This run uses the ASAP7 PDK with modified .lib files. The gates' delay, capacitance and power values were changed, so the results differ from those of the original ASAP7. The other PDK files (.lef, .gds, wire RC) are unchanged.

<file path="src/rtl/iommu_wsi_ig_pkg.sv">
// rtl/iommu_wsi_ig_pkg.sv - shared IOMMU interrupt-source indices and sizing
package iommu_wsi_ig_pkg;

    typedef enum logic [1:0] {
        SRC_CQ  = 2'd0,
        SRC_FQ  = 2'd1,
        SRC_HPM = 2'd2,
        SRC_PQ  = 2'd3
    } src_e;

    localparam int N_SRC             = 4;
    localparam int N_INT_VEC_DEFAULT = 16;

endpackage

</file>
<file path="src/rtl/iommu_wsi_ig_ipsr_set_ctrl.sv">
// rtl/iommu_wsi_ig_ipsr_set_ctrl.sv - per-source ipsr set-request tracking and strobe
module iommu_ipsr_set_ctrl (
    input  logic clk_i,
    input  logic rst_i,
    input  logic ev_i,
    input  logic en_i,
    input  logic ipsr_i,
    output logic set_o
);

    logic set_pend_q;
    logic set_pend_d;
    logic set_d;

    // Request survives until ipsr reads 1; a strobe already in flight is not
    // repeated back-to-back, but is re-issued if the bit was cleared under it.
    always_comb begin
        set_pend_d = en_i & (ev_i | (set_pend_q & ~ipsr_i));
        set_d      = set_pend_d & ~ipsr_i & ~set_o;
    end

    always_ff @(posedge clk_i) begin
        if (rst_i) begin
            set_pend_q <= 1'b0;
            set_o      <= 1'b0;
        end else begin
            set_pend_q <= set_pend_d;
            set_o      <= set_d;
        end
    end

endmodule

</file>
<file path="src/rtl/iommu_wsi_ig.sv">
// rtl/iommu_wsi_ig.sv - IOMMU wire-signaled interrupt generator
module iommu_wsi_ig
    import iommu_wsi_ig_pkg::*;
#(
    parameter int N_INT_VEC = N_INT_VEC_DEFAULT,
    parameter int VEC_W     = 4
) (
    input  logic                 clk_i,
    input  logic                 rst_i,
    input  logic                 wsi_en_i,
    input  logic                 cq_ev_i,
    input  logic                 fq_ev_i,
    input  logic                 hpm_ev_i,
    input  logic                 pq_ev_i,
    input  logic                 cie_i,
    input  logic                 fie_i,
    input  logic                 pie_i,
    input  logic                 cip_i,
    input  logic                 fip_i,
    input  logic                 pmip_i,
    input  logic                 pip_i,
    input  logic [VEC_W-1:0]     civ_i,
    input  logic [VEC_W-1:0]     fiv_i,
    input  logic [VEC_W-1:0]     pmiv_i,
    input  logic [VEC_W-1:0]     piv_i,
    output logic [N_SRC-1:0]     ipsr_set_o,
    output logic [N_INT_VEC-1:0] wsi_o
);

    logic [N_SRC-1:0]     ev;
    logic [N_SRC-1:0]     en;
    logic [N_SRC-1:0]     ipsr;
    logic [VEC_W-1:0]     vec [N_SRC];
    logic [N_INT_VEC-1:0] wsi_d;

    always_comb begin
        ev[int'(SRC_CQ)]    = cq_ev_i;
        ev[int'(SRC_FQ)]    = fq_ev_i;
        ev[int'(SRC_HPM)]   = hpm_ev_i;
        ev[int'(SRC_PQ)]    = pq_ev_i;
        en[int'(SRC_CQ)]    = cie_i;
        en[int'(SRC_FQ)]    = fie_i;
        en[int'(SRC_HPM)]   = 1'b1;
        en[int'(SRC_PQ)]    = pie_i;
        ipsr[int'(SRC_CQ)]  = cip_i;
        ipsr[int'(SRC_FQ)]  = fip_i;
        ipsr[int'(SRC_HPM)] = pmip_i;
        ipsr[int'(SRC_PQ)]  = pip_i;
        vec[int'(SRC_CQ)]   = civ_i;
        vec[int'(SRC_FQ)]   = fiv_i;
        vec[int'(SRC_HPM)]  = pmiv_i;
        vec[int'(SRC_PQ)]   = piv_i;
    end

    for (genvar s = 0; s < N_SRC; s++) begin : g_set
        iommu_ipsr_set_ctrl u_set_ctrl (
            .clk_i  (clk_i),
            .rst_i  (rst_i),
            .ev_i   (ev[s]),
            .en_i   (en[s]),
            .ipsr_i (ipsr[s]),
            .set_o  (ipsr_set_o[s])
        );
    end

    // Out-of-range vectors simply match no line.
    always_comb begin
        wsi_d = '0;
        for (int v = 0; v < N_INT_VEC; v++) begin
            for (int s = 0; s < N_SRC; s++) begin
                if (ipsr[s] && (32'(vec[s]) == v)) begin
                    wsi_d[v] = 1'b1;
                end
            end
        end
        if (!wsi_en_i) begin
            wsi_d = '0;
        end
    end

    always_ff @(posedge clk_i) begin
        if (rst_i) begin
            wsi_o <= '0;
        end else begin
            wsi_o <= wsi_d;
        end
    end

endmodule

</file>
<file path="config.mk">
export PLATFORM = asap7
export DESIGN_NAME = iommu_wsi_ig
export DESIGN_NICKNAME = d
export VERILOG_FILES = /design/src/rtl/iommu_wsi_ig_pkg.sv /design/src/rtl/iommu_wsi_ig_ipsr_set_ctrl.sv /design/src/rtl/iommu_wsi_ig.sv
export SDC_FILE = /design/constraint.sdc
export NUM_CORES = 1
export LEC_CHECK = 0
export ABC_CLOCK_PERIOD_IN_PS = 180
export BUFFER_PORTS_ARGS = -buffer_cell BUFx2_ASAP7_75t_R
export CAP_MARGIN = 15
export CORE_MARGIN = 1
export CORE_UTILIZATION = 51
export CORNER = WC
export CTS_BUF_LIST = BUFx16f_ASAP7_75t_R
export DETAILED_ROUTE_END_ITERATION = 8
export GPL_TIMING_DRIVEN = 0
export PLACE_DENSITY_LB_ADDON = 0.25
export SETUP_SLACK_MARGIN = 30.0
export SLEW_MARGIN = 20
export SYNTH_ARGS = -nofsm -noshare
export SYNTH_HDL_FRONTEND = slang
export SYNTH_SLANG_ARGS = --single-unit
export TNS_END_PERCENT = 5
export WC_NLDM_LIB_FILES = /design/modified/asap7sc7p5t_AO_RVT_SS_nldm_211120.lib /design/modified/asap7sc7p5t_INVBUF_RVT_SS_nldm_220122.lib /design/modified/asap7sc7p5t_OA_RVT_SS_nldm_211120.lib /design/modified/asap7sc7p5t_SIMPLE_RVT_SS_nldm_211120.lib /design/modified/asap7sc7p5t_SEQ_RVT_SS_nldm_220123.lib
</file>
<file path="constraint.sdc">
# times in ps, capacitances in fF
create_clock -name clk_i -period 180 [get_ports clk_i]
set_input_delay 27 -clock clk_i [delete_from_list [all_inputs] [get_ports clk_i]]
set_output_delay 27 -clock clk_i [all_outputs]
set_load 2 [all_outputs]
</file>
<file path="asap7_excerpts/config.mk">
# Excerpt of asap7/config.mk
# A value set with ?= is a default, which the design's own settings replace.
export DONT_USE_CELLS          = *x1p*_ASAP7* *xp*_ASAP7*
export DONT_USE_CELLS          += SDF* ICG*
export IO_PLACER_H             ?= M4
export IO_PLACER_V             ?= M5
export PLACE_DENSITY ?= 0.60
export MIN_ROUTING_LAYER       ?= M2
export MIN_CLK_ROUTING_LAYER   ?= M4
export MAX_ROUTING_LAYER       ?= M7
</file>
<file path="asap7_excerpts/tech.lef">
# Excerpt of asap7/lef/asap7_tech_1x_201209.lef
LAYER M2
  TYPE ROUTING ;
  DIRECTION HORIZONTAL ;
  WIDTH 0.018 ;
  PITCH 0.045 0.036 ;
END M2
LAYER M3
  TYPE ROUTING ;
  DIRECTION VERTICAL ;
  PITCH 0.036 ;
  WIDTH 0.018 ;
END M3
LAYER M4
  TYPE ROUTING ;
  DIRECTION HORIZONTAL ;
  PITCH 0.048 ;
  WIDTH 0.024 ;
END M4
LAYER M5
  TYPE ROUTING ;
  DIRECTION VERTICAL ;
  PITCH 0.048 ;
  WIDTH 0.024 ;
END M5
LAYER M6
  TYPE ROUTING ;
  DIRECTION HORIZONTAL ;
  PITCH 0.064 ;
  WIDTH 0.032 ;
END M6
LAYER M7
  TYPE ROUTING ;
  DIRECTION VERTICAL ;
  PITCH 0.064 ;
  WIDTH 0.032 ;
  TYPE ROUTING ;
  DIRECTION VERTICAL ;
END M7
# Excerpt of asap7/lef/asap7sc7p5t_28_R_1x_220121a.lef
SITE asap7sc7p5t
  CLASS CORE ;
  SIZE 0.054 BY 0.270 ;
END asap7sc7p5t
</file>
<file path="asap7_excerpts/setRC.tcl">
# Excerpt of asap7/setRC.tcl
# Resistance in kohm and capacitance in fF, per um of wire. Final timing uses extracted values instead.
set_layer_rc -layer M2 -resistance 4.62311E-02 -capacitance 1.84542E-01
set_layer_rc -layer M3 -resistance 3.63251E-02 -capacitance 1.53955E-01
set_layer_rc -layer M4 -resistance 2.03083E-02 -capacitance 1.89434E-01
set_layer_rc -layer M5 -resistance 1.93005E-02 -capacitance 1.71593E-01
set_layer_rc -layer M6 -resistance 1.18619E-02 -capacitance 1.76146E-01
set_layer_rc -layer M7 -resistance 1.25311E-02 -capacitance 1.47030E-01
set_wire_rc -signal -resistance 3.23151E-02 -capacitance 1.73323E-01
set_wire_rc -clock -resistance 5.13971E-02 -capacitance 1.44549E-01
</file>
<file path="asap7_excerpts/modified/cells.lib">
/* modified .lib (not the original values) */
/* An excerpt, not the whole library; the values are the modified ones that the flow read. Cells:
   for some kinds of gate, the type with the most total area after synthesis of the first run. Some
   cells of the worst setup path after layout of the first run are included. Delay tables are given
   for some arcs of that path, cut to the rows and columns near its slews and loads. Further tables
   are examples, with their first few index points only. Units and nominal conditions, the same in
   each file, are given once. Everything else is left out. */
/* /design/modified/asap7sc7p5t_AO_RVT_SS_nldm_211120.lib (modified) */
library (asap7sc7p5t_AO_RVT_SS_nldm_211120) {
  delay_model : table_lookup;
  capacitive_load_unit (1,ff);
  leakage_power_unit : "1pW";
  time_unit : "1ps";
  voltage_unit : "1V";
  nom_voltage : 0.63;
  lu_table_template (delay_template_7x7_x1) {
    variable_1 : input_net_transition;
    variable_2 : total_output_net_capacitance;
  }
  power_lut_template (power_template_7x7_x1) {
    variable_1 : input_transition_time;
    variable_2 : total_output_net_capacitance;
  }
  cell (AO32x1_ASAP7_75t_R) {
    area : 0.11664;
    leakage_power () {
      value : 2403.99;
    }
    pin (Y) {
      direction : output;
      function : "(A1 * A2 * A3) + (B1 * B2)";
      timing () {
        related_pin : "A1";
        timing_sense : positive_unate;
        timing_type : combinational;
        cell_rise (delay_template_7x7_x1) {
          index_1 ("5, 10, 20");
          index_2 ("0.72, 1.44");
          values ( \
            "17.8334, 21.0745", \
            "18.5836, 21.8331", \
            "20.2704, 23.5133" \
          );
        }
      }
      internal_power () {
        related_pin : "B2";
        when : "(!A1 * !A2 * !A3 * B1)";
        rise_power (power_template_7x7_x1) {
          index_1 ("5, 10, 20");
          index_2 ("0.72, 1.44, 2.88");
          values ( \
            "0.130434, 0.134458, 0.138445", \
            "0.12821, 0.132403, 0.136422", \
            "0.125188, 0.128929, 0.132969" \
          );
        }
      }
    }
    pin (A1) {
      direction : input;
      capacitance : 0.443629;
    }
    pin (A2) {
      direction : input;
      capacitance : 0.363711;
    }
    pin (A3) {
      direction : input;
      capacitance : 0.409596;
    }
    pin (B1) {
      direction : input;
      capacitance : 0.394622;
    }
    pin (B2) {
      direction : input;
      capacitance : 0.354439;
    }
  }
}
/* /design/modified/asap7sc7p5t_INVBUF_RVT_SS_nldm_220122.lib (modified) */
library (asap7sc7p5t_INVBUF_RVT_SS_nldm_211120) {
  lu_table_template (delay_template_7x7_x1) {
    variable_1 : input_net_transition;
    variable_2 : total_output_net_capacitance;
  }
  cell (BUFx2_ASAP7_75t_R) {
    area : 0.0729;
    leakage_power () {
      value : 2300.8;
    }
    pin (Y) {
      direction : output;
      function : "A";
    }
    pin (A) {
      direction : input;
      capacitance : 0.63819;
    }
  }
  cell (BUFx3_ASAP7_75t_R) {
    area : 0.08748;
    pin (Y) {
      direction : output;
      function : "A";
      timing () {
        related_pin : "A";
        timing_sense : positive_unate;
        timing_type : combinational;
        cell_rise (delay_template_7x7_x1) {
          index_1 ("10, 20, 40");
          index_2 ("1.44, 2.88, 5.76");
          values ( \
            "13.5632, 15.7433, 19.6317", \
            "15.743, 17.9087, 21.7917", \
            "19.6322, 21.8228, 25.6884" \
          );
        }
      }
    }
    pin (A) {
      direction : input;
      capacitance : 0.740511;
    }
  }
  cell (BUFx6f_ASAP7_75t_R) {
    area : 0.1458;
    pin (Y) {
      direction : output;
      function : "A";
      timing () {
        related_pin : "A";
        timing_sense : positive_unate;
        timing_type : combinational;
        cell_rise (delay_template_7x7_x1) {
          index_1 ("5, 10");
          index_2 ("2.88, 5.76");
          values ( \
            "11.9094, 14.1064", \
            "13.0125, 15.2469" \
          );
        }
      }
    }
    pin (A) {
      direction : input;
      capacitance : 1.41024;
    }
  }
  cell (INVx1_ASAP7_75t_R) {
    area : 0.04374;
    leakage_power () {
      value : 982.95;
    }
    pin (Y) {
      direction : output;
      function : "!A";
      timing () {
        related_pin : "A";
        timing_sense : negative_unate;
        timing_type : combinational;
        cell_rise (delay_template_7x7_x1) {
          index_1 ("20, 40, 80");
          index_2 ("0.72, 1.44");
          values ( \
            "13.9932, 18.4265", \
            "18.5543, 24.6801", \
            "24.5915, 33.1214" \
          );
        }
      }
    }
    pin (A) {
      direction : input;
      capacitance : 0.520889;
    }
  }
}
/* /design/modified/asap7sc7p5t_OA_RVT_SS_nldm_211120.lib (modified) */
library (asap7sc7p5t_OA_RVT_SS_nldm_211120) {
  lu_table_template (delay_template_7x7_x1) {
    variable_1 : input_net_transition;
    variable_2 : total_output_net_capacitance;
  }
  power_lut_template (power_template_7x7_x1) {
    variable_1 : input_transition_time;
    variable_2 : total_output_net_capacitance;
  }
  cell (OA21x2_ASAP7_75t_R) {
    area : 0.10206;
    leakage_power () {
      value : 2919.95;
    }
    pin (Y) {
      direction : output;
      function : "(A1 * B) + (A2 * B)";
      timing () {
        related_pin : "A1";
        timing_sense : positive_unate;
        timing_type : combinational;
        cell_rise (delay_template_7x7_x1) {
          index_1 ("5, 10");
          index_2 ("1.44, 2.88");
          values ( \
            "19.0243, 22.6797", \
            "19.9889, 23.6493" \
          );
        }
      }
      internal_power () {
        related_pin : "B";
        when : "(!A1 * A2)";
        rise_power (power_template_7x7_x1) {
          index_1 ("5, 10");
          index_2 ("1.44, 2.88");
          values ( \
            "0.191339, 0.199744", \
            "0.188662, 0.196771" \
          );
        }
      }
    }
    pin (A1) {
      direction : input;
      capacitance : 0.559175;
    }
    pin (A2) {
      direction : input;
      capacitance : 0.591787;
    }
    pin (B) {
      direction : input;
      capacitance : 0.579453;
    }
  }
}
/* /design/modified/asap7sc7p5t_SIMPLE_RVT_SS_nldm_211120.lib (modified) */
library (asap7sc7p5t_SIMPLE_RVT_SS_nldm_211120) {
  lu_table_template (delay_template_7x7_x1) {
    variable_1 : input_net_transition;
    variable_2 : total_output_net_capacitance;
  }
  cell (AND3x1_ASAP7_75t_R) {
    area : 0.08748;
    leakage_power () {
      value : 1477.64;
    }
    pin (Y) {
      direction : output;
      function : "(A * B * C)";
      timing () {
        related_pin : "A";
        timing_sense : positive_unate;
        timing_type : combinational;
        cell_rise (delay_template_7x7_x1) {
          index_1 ("5, 10");
          index_2 ("0.72, 1.44, 2.88");
          values ( \
            "17.1524, 20.2727, 25.6859", \
            "17.7998, 20.9017, 26.3304" \
          );
        }
      }
    }
    pin (A) {
      direction : input;
      capacitance : 0.587075;
    }
    pin (B) {
      direction : input;
      capacitance : 0.546912;
    }
    pin (C) {
      direction : input;
      capacitance : 0.546067;
    }
  }
  cell (NOR2x1_ASAP7_75t_R) {
    area : 0.08748;
    leakage_power () {
      value : 1271.38;
    }
    pin (Y) {
      direction : output;
      function : "(!A * !B)";
      timing () {
        related_pin : "A";
        timing_sense : negative_unate;
        timing_type : combinational;
        cell_rise (delay_template_7x7_x1) {
          index_1 ("5, 10, 20");
          index_2 ("0.72, 1.44");
          values ( \
            "11.5741, 15.4337", \
            "12.9287, 16.817", \
            "15.2738, 19.1911" \
          );
        }
      }
    }
    pin (A) {
      direction : input;
      capacitance : 0.789772;
    }
    pin (B) {
      direction : input;
      capacitance : 0.802749;
    }
  }
}
/* /design/modified/asap7sc7p5t_SEQ_RVT_SS_nldm_220123.lib (modified) */
library (asap7sc7p5t_SEQ_RVT_SS_nldm_220123) {
  lu_table_template (delay_template_7x7) {
    variable_1 : input_net_transition;
    variable_2 : total_output_net_capacitance;
  }
  power_lut_template (passive_power_template_7x1) {
    variable_1 : input_transition_time;
  }
  cell (DFFHQNx1_ASAP7_75t_R) {
    area : 0.2916;
    leakage_power () {
      value : 3903.82;
    }
    pin (QN) {
      direction : output;
      function : "IQN";
      timing () {
        related_pin : "CLK";
        timing_sense : non_unate;
        timing_type : rising_edge;
        cell_fall (delay_template_7x7) {
          index_1 ("10, 20");
          index_2 ("1.44, 2.88, 5.76");
          values ( \
            "52.9703, 61.7412, 74.5013", \
            "55.3949, 64.1595, 76.9247" \
          );
        }
      }
    }
    pin (CLK) {
      direction : input;
      capacitance : 0.482369;
      internal_power () {
        when : "(!D * !QN)";
        fall_power (passive_power_template_7x1) {
          index_1 ("5, 10");
          values ( \
            "0.577667, 0.574975" \
          );
        }
      }
    }
    pin (D) {
      direction : input;
      capacitance : 0.566704;
    }
    ff (IQN,IQNN) {
      clocked_on : "CLK";
      next_state : "!D";
    }
  }
}
</file>
# results with the modified .lib
Word level (Yosys, flattened, before mapping)

Index checks and enable logic that the tools add are counted.

Word-level logic and storage cells: 230
Output and inout bits: 20
Register bits after elaboration: 24
Bits of input ports: 30

Equal/unequal tests: 60
Bitwise gates (word level): 28
Reduce and logical (&&, ||, !) cells: 69
Muxes and demuxes: 64

Operator list:

| cell               | number |
|---|---|
| $eq 4x4->1 const B | 32 |
| $eq 4x3->1 const B | 16 |
| $logic_and 1x1->1  | 64 |
| $mux 1             | 64 |
| $eq 4x2->1 const B | 8 |
| $eq 4x1->1 const B | 4 |
| $logic_not 4->1    | 4 |
| $and 1x1->1        | 15 |
| $not 1->1          | 9 |
| $or 1x1->1         | 4 |
| $reduce_or 2->1    | 1 |

Longest topological paths before layout

Gate-level depths: netlist of the first run.

Depth in word-level cells: 6
Gate-level depth with buffers: 4
Depth with buffers taken out: 4

Cells and area by module

Synthesis of the first run repeated with hierarchy kept, for this count alone.

Cells, all modules: 162
Area total of the unflattened synthesis: 18.750 sq um

By module, submodules not included:

| module              | instances | area an instance (sq um) | cells each |
|---|---|---|---|
| iommu_wsi_ig        | 1         | 13.968                   | 122 |
| iommu_ipsr_set_ctrl | 4         | 1.196                    | 10 |

Least setup slack after synthesis of the first run

No wires, ideal clock.

Path type: register to register
Start: reg g_set[1].u_set_ctrl.set_pend_q
End: reg g_set[1].u_set_ctrl.set_o
Stages on the path, launching flop included: 5
Setup time: 18.3 ps
Data arrival time: 115.2 ps
Slack: 46.5 ps
Path through: DFFHQNx1 NOR2x1 OA211x2 BUFx2 AND3x1

Cells in the longest elaborated chain, start to end: 5

Ends and longest elaborated chain:

| item                     | RTL line                         | text |
|---|---|---|
| start, declared          | iommu_wsi_ig_ipsr_set_ctrl.sv:11 | `logic set_pend_q;` |
| start signal, assigned   | iommu_wsi_ig_ipsr_set_ctrl.sv:27 | `set_pend_q <= set_pend_d;` |
| $and 1x1->1              | iommu_wsi_ig_ipsr_set_ctrl.sv:18 | `set_pend_d = en_i & (ev_i \| (set_pend_q & ~ipsr_i));` |
| $or 1x1->1               | iommu_wsi_ig_ipsr_set_ctrl.sv:18 |  |
| $and 1x1->1              | iommu_wsi_ig_ipsr_set_ctrl.sv:18 |  |
| $and 1x1->1 (2 in a row) | iommu_wsi_ig_ipsr_set_ctrl.sv:19 | `set_d = set_pend_d & ~ipsr_i & ~set_o;` |
| end signal, assigned     | iommu_wsi_ig_ipsr_set_ctrl.sv:28 | `set_o <= set_d;` |
| end, declared            | iommu_wsi_ig_ipsr_set_ctrl.sv:8  | `output logic set_o` |

Every way passes these cells.
A chain may end at the register's enable or synchronous reset.

Final worst setup path of the first run

Start: reg g_set[1].u_set_ctrl.set_o
End: out ipsr_set_o[1]

RTL lines:

| item          | RTL line           | text |
|---|---|---|
| end, declared | iommu_wsi_ig.sv:26 | `output logic [N_SRC-1:0] ipsr_set_o,` |

No word-level cell between the ends.

Use of the excerpt's cells after synthesis of the first run

Cells by type:

| library cell                 | number | area (sq um) |
|---|---|---|
| DFFHQNx1                     | 24     | 6.998 |
| AO32x1                       | 24     | 2.799 |
| OA21x2                       | 17     | 1.735 |
| AND3x1                       | 16     | 1.400 |
| INVx1                        | 31     | 1.356 |
| NOR2x1                       | 11     | 0.962 |
| BUFx2                        | 5      | 0.364 |
| BUFx3                        | 3      | 0.262 |
| types not in the excerpt (7) | 25     | 2.683 |
| all cells                    | 156    | 18.560 |

Worst setup path after layout of the first run, arc by arc

Loads are pin plus wire capacitance. Wire resistance can move a delay away from a plain table lookup.

Path type: register to output
Launch clock arrival: 30.5 ps

Arc by arc:

| library cell | timing arc | transitions  | input wire delay (ps) | slew at the input (ps) | load (fF) | arc delay (ps) |
|---|---|---|---|---|---|---|
| DFFHQNx1     | CLK to QN  | rise to fall | 0.0                   | 10.3                   | 1.56      | 53.7 |
| INVx1        | A to Y     | fall to rise | 0.2                   | 27.8                   | 0.98      | 17.6 |
| BUFx3        | A to Y     | rise to rise | 0.1                   | 20.5                   | 1.52      | 15.9 |
| BUFx6f       | A to Y     | rise to rise | 0.1                   | 8.1                    | 2.23      | 12.0 |

Data arrival time: 130.5 ps
Required time: 153.0 ps
Slack: 22.5 ps

# results with the modified .lib
==> results of run 1 <==
-- metal layers --
| layer | wire (um) | up-vias | global-route usage (%) | part of all wire [%] |
|---|---|---|---|---|
| M2 | 133 | 843 | 15.8 | 32 |
| M4 | 56 | 38 | 3.21 | 13 |
| M5 | 30 | 0 | 4.03 | 7.2 |
| M7 | 0 | - | 0 | 0 |
| M1 | - | 671 | - | - |
| M3 | 198 | 183 | 15.6 | 47 |
| M6 | 0 | 0 | 0 | 0 |
-- cell usage in the layout (no fill, tap or decap) --
cell type | Yosys | layout
OA211x2 | 3 | 3
BUFx2 | 5 | 50
NOR2x2 | 1 | 1
AND3x1 | 16 | 16
INVx3 | 1 | 1
BUFx3 | 3 | 6
AND2x2 | 7 | 7
AO32x1 | 24 | 24
BUFx16f | 0 | 3
INVx5 | 1 | 1
INVx2 | 4 | 5
BUFx6f | 0 | 1
NOR2x1 | 11 | 11
AO33x2 | 8 | 8
INVx1 | 31 | 31
DFFHQNx1 | 24 | 24
OA21x2 | 17 | 17
-- state kept, by name, indices dropped and copies added, names as in the netlist --
name,count
wsi_o,16
g_set.u_set_ctrl.set_o,4
g_set.u_set_ctrl.set_pend_q,4
-- timing repair --
item	CTS	global route
setup buffers	0	0
cloned	0	0
hold buffers	0	0
gates resized for setup	5	0
endpoints found under the setup margin	4	4
-- path summary, 6_finish.rpt --
path,startpoint,to,slack (ps)
setup / recovery,g_set[1].u_set_ctrl.set_o$_SDFF_PP0_,ipsr_set_o[1],23
hold / removal,fip_i,g_set[1].u_set_ctrl.set_o$_SDFF_PP0_,19
setup reg to reg,g_set[1].u_set_ctrl.set_pend_q$_SDFF_PP0_,g_set[1].u_set_ctrl.set_o$_SDFF_PP0_,45
hold reg to reg,g_set[0].u_set_ctrl.set_o$_SDFF_PP0_,g_set[0].u_set_ctrl.set_o$_SDFF_PP0_,50
-- tightest hold or removal path, cell delays in order --
cell    delay, ps
BUFx2          14
INVx2           8
AND3x1         11
-- per-stage QoR --
step,setup WS (ps),power (mW)
detailed placement,33.3,0.232
CTS,25.3,0.416
finish,22.5,0.415
floorplan,46.5,0.207
global placement,34.7,0.231
global route,17.8,0.421
-- cell type report --
| cell class | instances | area share (%) |
|---|---|---|
| plain buffers | 8 | 2.61 |
| clock buffers | 3 | 3.92 |
| clock inverters | 1 | 0.238 |
| inverters | 37 | 7.19 |
| multi-input cells | 87 | 37.4 |
| flip-flops and latches | 24 | 28.5 |
| well taps | 44 | 5.23 |
| repair buffers | 49 | 15.0 |
-- where the power goes --
group	internal [mW]	switching, mW	leakage, nW	total (mW)
clock network	0.136	0.0490	26.9	0.185
logic	0.0352	0.0260	306	0.0615
registers	0.168	0.00119	77.4	0.169
total	0.339	0.0762	411	0.415
-- logic make-up after synthesis --
family                 count (synthesis)
DFF                                   24
buffers and inverters                 45
and+or+nand+nor                       35
AOI/OAI and AO/OA                     52
==> run_results.csv, run 1 <==
group,metric,value,unit
global_route,grt_pass1_vias,1623,
setup_path,timing.critical_path.from_type,"flop",
cells_and_area,fin_util,69.0,%
logic_synthesis,yosysSeqAreaShare,37.7,%
floorplan,coreArea,35.6,um^2
drt,ant_nets,0,
logic_synthesis,synthTopCellsByArea,"DFFHQNx1 38%, AO32x1 15%, OA21x2 9.3%",
cts,clockBufferDepth,2,
sta,setup_viol,0,
global_route,grt_pass1_wl,685,um
setup_path,cp.required,153,ps
logic_synthesis,avgSynthCellArea,0.119,um^2
logic_synthesis,synth_top_area_cell,"DFFHQNx1",
setup_path,path_delay_family,"flip-flops",
floorplan,start_util,52.1,%
global_route,overflow,0,
hold_path,hold_path_depth,3,
sta,rsz0062_at_grt,"true",
cells_and_area,multi_input_area,9.17,um^2
pwr,power_density,16900,mW/mm^2
setup_path,r2r_cells,4,
setup_path,critPathKind,"reg2out",
setup_path,slowest_stage,"DFFHQNx1",
setup_path,cp.arrival,130,ps
sta,worst_pin_slew,58.3,ps
cts,htree_levels,1,
cts,cts.clk_slew.worst_paths,10,ps
global_route,grt_max_degree,14,
setup_path,critPathMaxFanout,2,
global_route,grt_usage,7.88,%
sta,slew_headroom,81.8,%
logic_synthesis,postSynth.asyncResetShare,0,%
placement,place_area,23.4,um^2
cells_and_area,finalNetCount,240,
sta,final_hold_viol_count,0,
logic_synthesis,synth-xor-area-share,0,%
logic_synthesis,ys_ff_latch,24,
drt,wl_per_cell,1.65,um
sta,tns,0,ps
logic_synthesis,synth_fp_nets,186,
flow_run,drv_cap,0,
setup_path,cp_num_cells,3,
hold_path,hold_class,"in2reg",
cells_and_area,final_cell_area,24.6,um^2
cells_and_area,layout-drive-gt1-share,49.3,%
setup_path,critical_path_buf_inv_count,3,
logic_synthesis,ys.warnings.count,1,
setup_path,crit_chain,"INVx1 > BUFx3 > BUFx6f",
sta,fin_crit_sh,87.5,%
placement,dpl.hpwl,333,um
logic_synthesis,yosysMostFrequentCell,"INVx1",
cts,clock_latency,31,ps
logic_synthesis,synthAdderAreaFrac,0,%
cells_and_area,diodes,0,
logic_synthesis,yosysTopAreaCellShare,37.7,%
drt,routed_via_density,6.86,
cells_and_area,fin_cells,253,
logic_synthesis,synth_ff_type,"DFFHQNx1",
placement,gp_congestion,0.551,
sta,fin_hold_ws,18.6,ps
cts,cts.sinks,24,
logic_synthesis,synth_comb_area_leader,"compound AO/OA/AOI/OAI gates",
setup_path,critPathMaxStageDelay,54,ps
floorplan,die_h,8.03,um
cts,cts_tree,"done",
placement,port_buffers,49,
logic_synthesis,yosys.cell_types.count,15,
sta,slew_viol_final,0,
cells_and_area,area_delta_synth_final,32.3,%
cts,cts_buffers,3,
sta,clock_skew,0.369,ps
logic_synthesis,synth-compound-area-share,32.6,%
floorplan,ioPinCount,50,
cells_and_area,fillCellCount,188,
logic_synthesis,synth_simple_gate_area_share,16.8,%
cts,cts-root-buf,"BUFx16f",
sta,fin_crit,157,ps
placement,dp.cells,249,
logic_synthesis,syn_area,18.6,um^2
floorplan,num_rows,22,
logic_synthesis,yosys-top-cells-count,"31 x INVx1, 24 x AO32x1, 24 x DFFHQNx1",
floorplan,die_area,64.5,um^2
status,status,"finished, final reports clean",
pwr,ir_drop,7.74,mV
sta,max_freq,6350,MHz
pwr,p_leak,411,nW
drt,wirelength,418,um
setup_path,worstSetupEndpointType,"output pin",
cells_and_area,seqCellArea,7.00,um^2
drt,drt-initial-drc-count,70,
floorplan,die_w,8.03,um
drt,vias,1735,
drt,dr.pass1.iters,4,
drt,post-route-drc-count,0,
logic_synthesis,syn_inst,156,
No activity file was read; power rests on OpenSTA's default activity.
==> inputs of run 2 (changes only) <==
- CORE_ASPECT_RATIO: not set -> 0.75
# results with the modified .lib
==> run 2 against run 1 <==
  * First-iteration DRC count grew 10%
  * Fmax up 2.6%
  * Clock-buffer cell count unchanged
  * Setup slack improved by 4.0 ps
  * Via count shrank 2.4%
  * Sequential power barely moved
  * Combinational power is essentially flat
  * Core utilization increased by 0.16 points
  * Non-clock buffer count did not move
  * Sequential share of layout area is 0.051 points higher
  * Critical endpoint is now ipsr_set_o[0]
  * Critical path type unchanged
  * Critical path depth is the same
  * Routed wire length shrank 2.6%
==> run_results.csv, run 2 (synthesis gave the netlist of run 1 again) <==
group,metric,value,unit
status,status,"finished, final reports clean",
drt,dr.pass1.iters,4,
drt,drt-initial-drc-count,77,
floorplan,coreArea,35.5,um^2
cells_and_area,multi_input_area,9.17,um^2
floorplan,start_util,52.3,%
drt,dr.max_layer_used,"M5",
hold_path,hold_class,"in2reg",
setup_path,worstSetupEndpointType,"output pin",
placement,dp_slack,34.9,ps
placement,dpl.hpwl,341,um
pwr,p_sw_share,18.3,%
global_route,grt_pass1_wl,655,um
setup_path,cp.required,153,ps
cells_and_area,top_register,"wsi_o",
drt,wirelength,407,um
cts,clock_latency,30,ps
cts,cts.clk_slew.worst_paths,10,ps
cts,clockBufferDepth,2,
flow_run,drv_cap,0,
sta,fin_crit_sh,85.2,%
cts,cts.sinks,24,
sta,clock_skew,0.309,ps
sta,max_freq,6520,MHz
cells_and_area,layout-drive-gt1-share,49.3,%
drt,vias,1694,
cells_and_area,seqCellArea,7.00,um^2
global_route,grt_max_degree,15,
global_route,overflow,0,
sta,fin_crit,153,ps
setup_path,timing.critical_path.from_type,"flop",
sta,setup_viol,0,
setup_path,critPathKind,"reg2out",
cts,cts_tree,"done",
drt,wl_m2,119,um
sta,fin_hold_ws,19.1,ps
pwr,p_leak,419,nW
sta,setup_slack,26.6,ps
cts,cts_buffers,3,
floorplan,die_w,8.97,um
sta,worst_pin_slew,54.9,ps
drt,wl_m4,80,um
placement,port_buffers,49,
placement,place_area,23.2,um^2
cells_and_area,diodes,0,
sta,rsz0062_at_grt,"true",
cells_and_area,layout_common_cells,"47 x BUFx2, 31 x INVx1, 24 x AO32x1, 24 x DFFHQNx1, 17 x OA21x2",
cells_and_area,largest_reg_flops,16,
floorplan,num_rows,19,
floorplan,die_area,64.8,um^2
pwr,internal-power,0.341,mW
cells_and_area,area_delta_synth_final,32.1,%
sta,final_hold_viol_count,0,
global_route,grt_usage,8.07,%
floorplan,ioPinCount,50,
sta,tns,0,ps
setup_path,critPathMaxFanout,2,
sta,slew_headroom,82.8,%
drt,post-route-drc-count,0,
cells_and_area,finalNetCount,240,
pwr,switchingPower,0.0765,mW
drt,wl_m3,179,um
drt,ant_nets,0,
cells_and_area,final_cell_area,24.5,um^2
pwr,combPwrFrac,14.7,%
pwr,clkPwrFrac,44.8,%
cts,htree_levels,1,
floorplan,die_h,7.22,um
cts,cts-root-buf,"BUFx16f",
placement,gp_congestion,0.495,
setup_path,cp.arrival,126,ps
sta,slew_viol_final,0,
drt,wl_per_cell,1.65,um
cells_and_area,reg_top3,"wsi_o: 16 flops, g_set.u_set_ctrl.set_o: 4 flops, g_set.u_set_ctrl.set_pend_q: 4 flops",
global_route,grt_pass1_vias,1545,
cts,postCtsSetupBuffers,0,
pwr,p_total,0.418,mW
pwr,p_seq_share,40.4,%
drt,routed_via_density,6.86,
pwr,power_density,17100,mW/mm^2
cells_and_area,final_common_cell,"BUFx2",
cells_and_area,fillCellCount,192,
pwr,ir_drop,6.04,mV
==> run 2: changes by cell type in the layout (fill, tap and decap cells not counted) <==
| cell | change |
|---|---|
| INVx2 | -1 |
| BUFx6f | +1 |
| INVx4 | +1 |
| BUFx3 | +2 |
| BUFx2 | -3 |
==> run 2: final cells by class <==
cell class	count	share of cell area (%)
tap	38	4.52
clock inverter	1	0.357
buffer	8	2.74
clock buffer	3	3.93
sequential	24	28.6
inverter	37	7.20
multi-input combinational	87	37.4
timing repair buffer	49	15.3
==> run 2: path summary, 6_finish.rpt <==
kind              slack, ps                                       from                                   end  depth (start not counted)
hold / removal           19                                      fip_i  g_set[1].u_set_ctrl.set_o$_SDFF_PP0_                          3
hold reg to reg          50       g_set[2].u_set_ctrl.set_o$_SDFF_PP0_  g_set[2].u_set_ctrl.set_o$_SDFF_PP0_                          1
setup reg to reg         46  g_set[1].u_set_ctrl.set_pend_q$_SDFF_PP0_  g_set[1].u_set_ctrl.set_o$_SDFF_PP0_                          4
setup / recovery         27       g_set[0].u_set_ctrl.set_o$_SDFF_PP0_                         ipsr_set_o[0]                          3
==> run 2: per-layer routing <==
layer / track usage, % / up-vias
M7: 0 / -
M6: 0 / 0
M5: 3.84 / 0
M4: 4.38 / 32
M3: 14.9 / 191
M2: 16.8 / 800
M1: - / 671
==> run 2: power groups by stage <==
stage / clock [mW] / combinational [mW] / sequential, mW
finish: 0.187 / 0.0616 / 0.169
global route: 0.193 / 0.0636 / 0.169
CTS: 0.189 / 0.0611 / 0.169
detailed placement: 0 / 0.0598 / 0.172
global placement: 0 / 0.0590 / 0.172
floorplan: 0 / 0.0353 / 0.171
==> run 2: critical path: stages (launching register included) <==
cell and delay (ps):
DFFHQNx1 52, INVx1 16, BUFx3 16, BUFx6f 12
==> run 2: timing repair <==
item	4_1_cts	5_1_grt
hold buffers	0	0
pin swaps	0	0
setup endpoints to repair	4	4
resized for setup	8	1
==> run 2: metrics by stage <==
| stage | instances | utilization, % |
|---|---|---|
| floorplan | 156 | - |
| CTS | 247 | 69.1 |
| global route | 247 | 69.1 |
| finish | 247 | 69.1 |
| global placement | 243 | 65.5 |
| detailed placement | 243 | 65.5 |
==> inputs of run 3 (changes only) <==
- ABC_AREA: not set -> 1
- CORE_MARGIN: 1 -> 3
- CORE_UTILIZATION: 51 -> 52
# results with the modified .lib
==> run 3 against run 2 <==
  * Sequential power hardly changed
  * Sequential share of layout area is 2.0 points lower
  * Critical path depth stayed put
  * Area after synthesis up 11%
  * Core utilization up 2.5 points
  * Setup slack got worse by 0.66 ps
  * Global-route usage is 3.8 points lower
  * Clock skew up 0.45 ps
  * Non-clock buffer count decreased by 3
  * First-iteration DRC count shrank 39%
==> run_results.csv, run 3 <==
group,metric,value,unit
status,status,"finished, final reports clean",
sta,max_freq,6490,MHz
pwr,switchingPower,0.0814,mW
placement,dp.cells,255,
logic_synthesis,synthTopCellsByArea,"DFFHQNx1 34%, AOI22x1 23%, AOI21x1 9.1%",
cells_and_area,largest_reg_flops,16,
cts,cts_buffers,3,
drt,dr.pass1.iters,4,
sta,slew_headroom,78.4,%
pwr,power_density,16000,mW/mm^2
global_route,grt_usage,4.29,%
cells_and_area,reg_top3,"wsi_o: 16 flops, g_set.u_set_ctrl.set_o: 4 flops, g_set.u_set_ctrl.set_pend_q: 4 flops",
cts,cts-root-buf,"BUFx16f",
drt,vias,1638,
cells_and_area,fillCellCount,198,
cells_and_area,diodes,0,
cts,clock_latency,30,ps
cts,cts.clk_slew.worst_paths,9,ps
setup_path,cp.arrival,127,ps
floorplan,die_w,13.3,um
hold_path,hold_class,"in2reg",
sta,setup_slack,25.9,ps
setup_path,r2r_cells,4,
sta,slew_viol_final,0,
drt,wirelength,539,um
logic_synthesis,syn_area,20.5,um^2
hold_path,hold_start,"fie_i",
cells_and_area,fin_cells,258,
cts,clockBufferDepth,2,
flow_run,drv_cap,0,
drt,wl_m2,183,um
setup_path,cp.required,153,ps
logic_synthesis,ys.warnings.count,1,
global_route,grt_pass1_vias,1652,
setup_path,worstSetupEndpointType,"output pin",
cells_and_area,top_register,"wsi_o",
setup_path,path_delay_family,"flip-flops",
pwr,internal-power,0.340,mW
floorplan,num_rows,19,
drt,ant_nets,0,
drt,wl_m3,229,um
setup_path,slowest_stage,"DFFHQNx1",
logic_synthesis,yosys-top-cells-count,"38 x INVx1, 32 x AOI22x1, 24 x DFFHQNx1",
placement,dpl.hpwl,480,um
cells_and_area,area_delta_synth_final,28.5,%
cells_and_area,layout-drive-gt1-share,35.5,%
sta,fin_crit,154,ps
global_route,overflow,0,
sta,fin_hold_ws,12.4,ps
setup_path,timing.critical_path.from_type,"flop",
drt,drt-initial-drc-count,47,
floorplan,start_util,55.8,%
setup_path,crit-reg2reg-launch,"g_set[3].u_set_ctrl.set_pend_q$_SDFF_PP0_",
placement,dp_slack,35.3,ps
cts,cts.sinks,24,
cts,htree_levels,1,
logic_synthesis,synth_ff_type,"DFFHQNx1",
logic_synthesis,yosysTopAreaCellShare,34.1,%
floorplan,die_h,11.4,um
pwr,ir_drop,8.16,mV
logic_synthesis,yosys.cell_types.count,15,
setup_path,crit_chain,"INVx1 > BUFx3 > BUFx3",
hold_path,hold_path_depth,2,
setup_path,r2r_end,"g_set[3].u_set_ctrl.set_o$_SDFF_PP0_",
setup_path,reg2reg_slack,57,ps
placement,port_buffers,49,
setup_path,path_common_cell,"BUFx3",
setup_path,critPathMaxStageDelay,52,ps
drt,routed_via_density,6.35,
logic_synthesis,syn_inst,168,
drt,wl_per_cell,2.09,um
logic_synthesis,ys_ff_latch,24,
setup_path,critical_path_buf_inv_count,3,
setup_path,critPathKind,"reg2out",
cells_and_area,layout_common_cells,"46 x BUFx2, 38 x INVx1, 32 x AOI22x1, 24 x DFFHQNx1, 19 x AND3x1",
floorplan,die_area,152,um^2
logic_synthesis,avgSynthCellArea,0.122,um^2
global_route,grt_max_degree,13,
placement,gp_congestion,0.506,
drt,wl_m4,89,um
setup_path,critPathMaxFanout,2,
cells_and_area,finalNetCount,252,
drt,post-route-drc-count,0,
cts,cts_hold_buf,0,
logic_synthesis,postSynth.asyncResetShare,0,%
logic_synthesis,yosysSeqAreaShare,34.1,%
logic_synthesis,synth_top_area_cell,"DFFHQNx1",
sta,fin_crit_sh,85.6,%
cells_and_area,final_common_cell,"BUFx2",
pwr,p_leak,400,nW
sta,final_hold_viol_count,0,
hold_path,min_to,"g_set[1].u_set_ctrl.set_pend_q$_SDFF_PP0_",
pwr,clkPwrFrac,42.7,%
cts,cts_tree,"done",
sta,rsz0062_at_grt,"true",
sta,worst_pin_slew,69.2,ps
pwr,p_sw_share,19.3,%
pwr,combPwrFrac,17.3,%
floorplan,ioPinCount,50,
logic_synthesis,synth_fp_nets,198,
sta,setup_viol,0,
sta,clock_skew,0.760,ps
logic_synthesis,yosysMostFrequentCell,"INVx1",
global_route,grt_pass1_wl,831,um
floorplan,coreArea,36.8,um^2
pwr,p_seq_share,40.0,%
sta,tns,0,ps
pwr,p_total,0.422,mW
## run 3: changes by cell type in the layout (fill, tap and decap cells not counted), moves of 7 or more
cell,previous run,this run
AND2x2,7,15
INVx1,31,38
AO33x2,8,0
AOI22x1,0,32
OA21x2,17,1
AO32x1,24,0
AOI21x1,0,16
## run 3: final cells by class
cell class	count	area [um^2]	area share, %
Multi-Input combinational cell	99	11.3	42.8
Timing Repair Buffer	49	3.75	14.2
Clock buffer	3	0.962	3.64
Inverter	40	1.81	6.85
Tap cell	38	1.11	4.20
Sequential cell	24	7.00	26.5
Buffer	5	0.481	1.82
## run 3: power by group through the flow
stage	registers (mW)	logic (mW)	clock network, mW
after floorplan	0.171	0.0475	0
final	0.169	0.0730	0.180
after global routing	0.169	0.0759	0.185
after global placement	0.171	0.0702	0
after detailed placement	0.171	0.0717	0
after CTS	0.169	0.0732	0.181
## run 3: per-stage QoR
stage,instance area (um^2),utilization [%]
finish,26.4,71.7
global route,26.4,71.7
CTS,26.4,71.7
detailed placement,25.2,68.5
global placement,25.2,68.5
floorplan,20.5,-
## run 3: worst max path at each step
| stage | startpoint | endpoint | slack (ps) | cells past startpoint |
|---|---|---|---|---|
| finish | g_set[2].u_set_ctrl.set_o$_SDFF_PP0_ | ipsr_set_o[2] | 26 | 3 |
| global route | g_set[0].u_set_ctrl.set_o$_SDFF_PP0_ | ipsr_set_o[0] | 21 | 3 |
| CTS | g_set[0].u_set_ctrl.set_o$_SDFF_PP0_ | ipsr_set_o[0] | 26 | 3 |
| detailed placement | rst_i | wsi_o[3]$_SDFF_PP0_ | 35 | 5 |
| global placement | rst_i | wsi_o[6]$_SDFF_PP0_ | 37 | 5 |
| floorplan | g_set[1].u_set_ctrl.set_pend_q$_SDFF_PP0_ | g_set[1].u_set_ctrl.set_o$_SDFF_PP0_ | 59 | 4 |
## run 3: kinds of logic after synthesis
kind of cell / share of synthesized area (%)
compound gates: 33.6
buf+inv: 10.9
flops: 34.1
simple gates: 21.4
## run 3: routing by layer
metal / vias up / GRT usage (%) / part of all wire [%]
M3: 121 / 7.80 / 42
M5: 0 / 1.99 / 6.9
M2: 823 / 8.38 / 34
M4: 26 / 2.93 / 17
M6: 0 / 0 / 0
M1: 668 / - / -
M7: - / 0 / 0
## run 3: timing repair
action | in CTS | in global routing
setup endpoints to repair | 4 | 4
setup buffers | 0 | 0
gates resized for setup | 9 | 0
hold endpoints to repair | 0 | 0
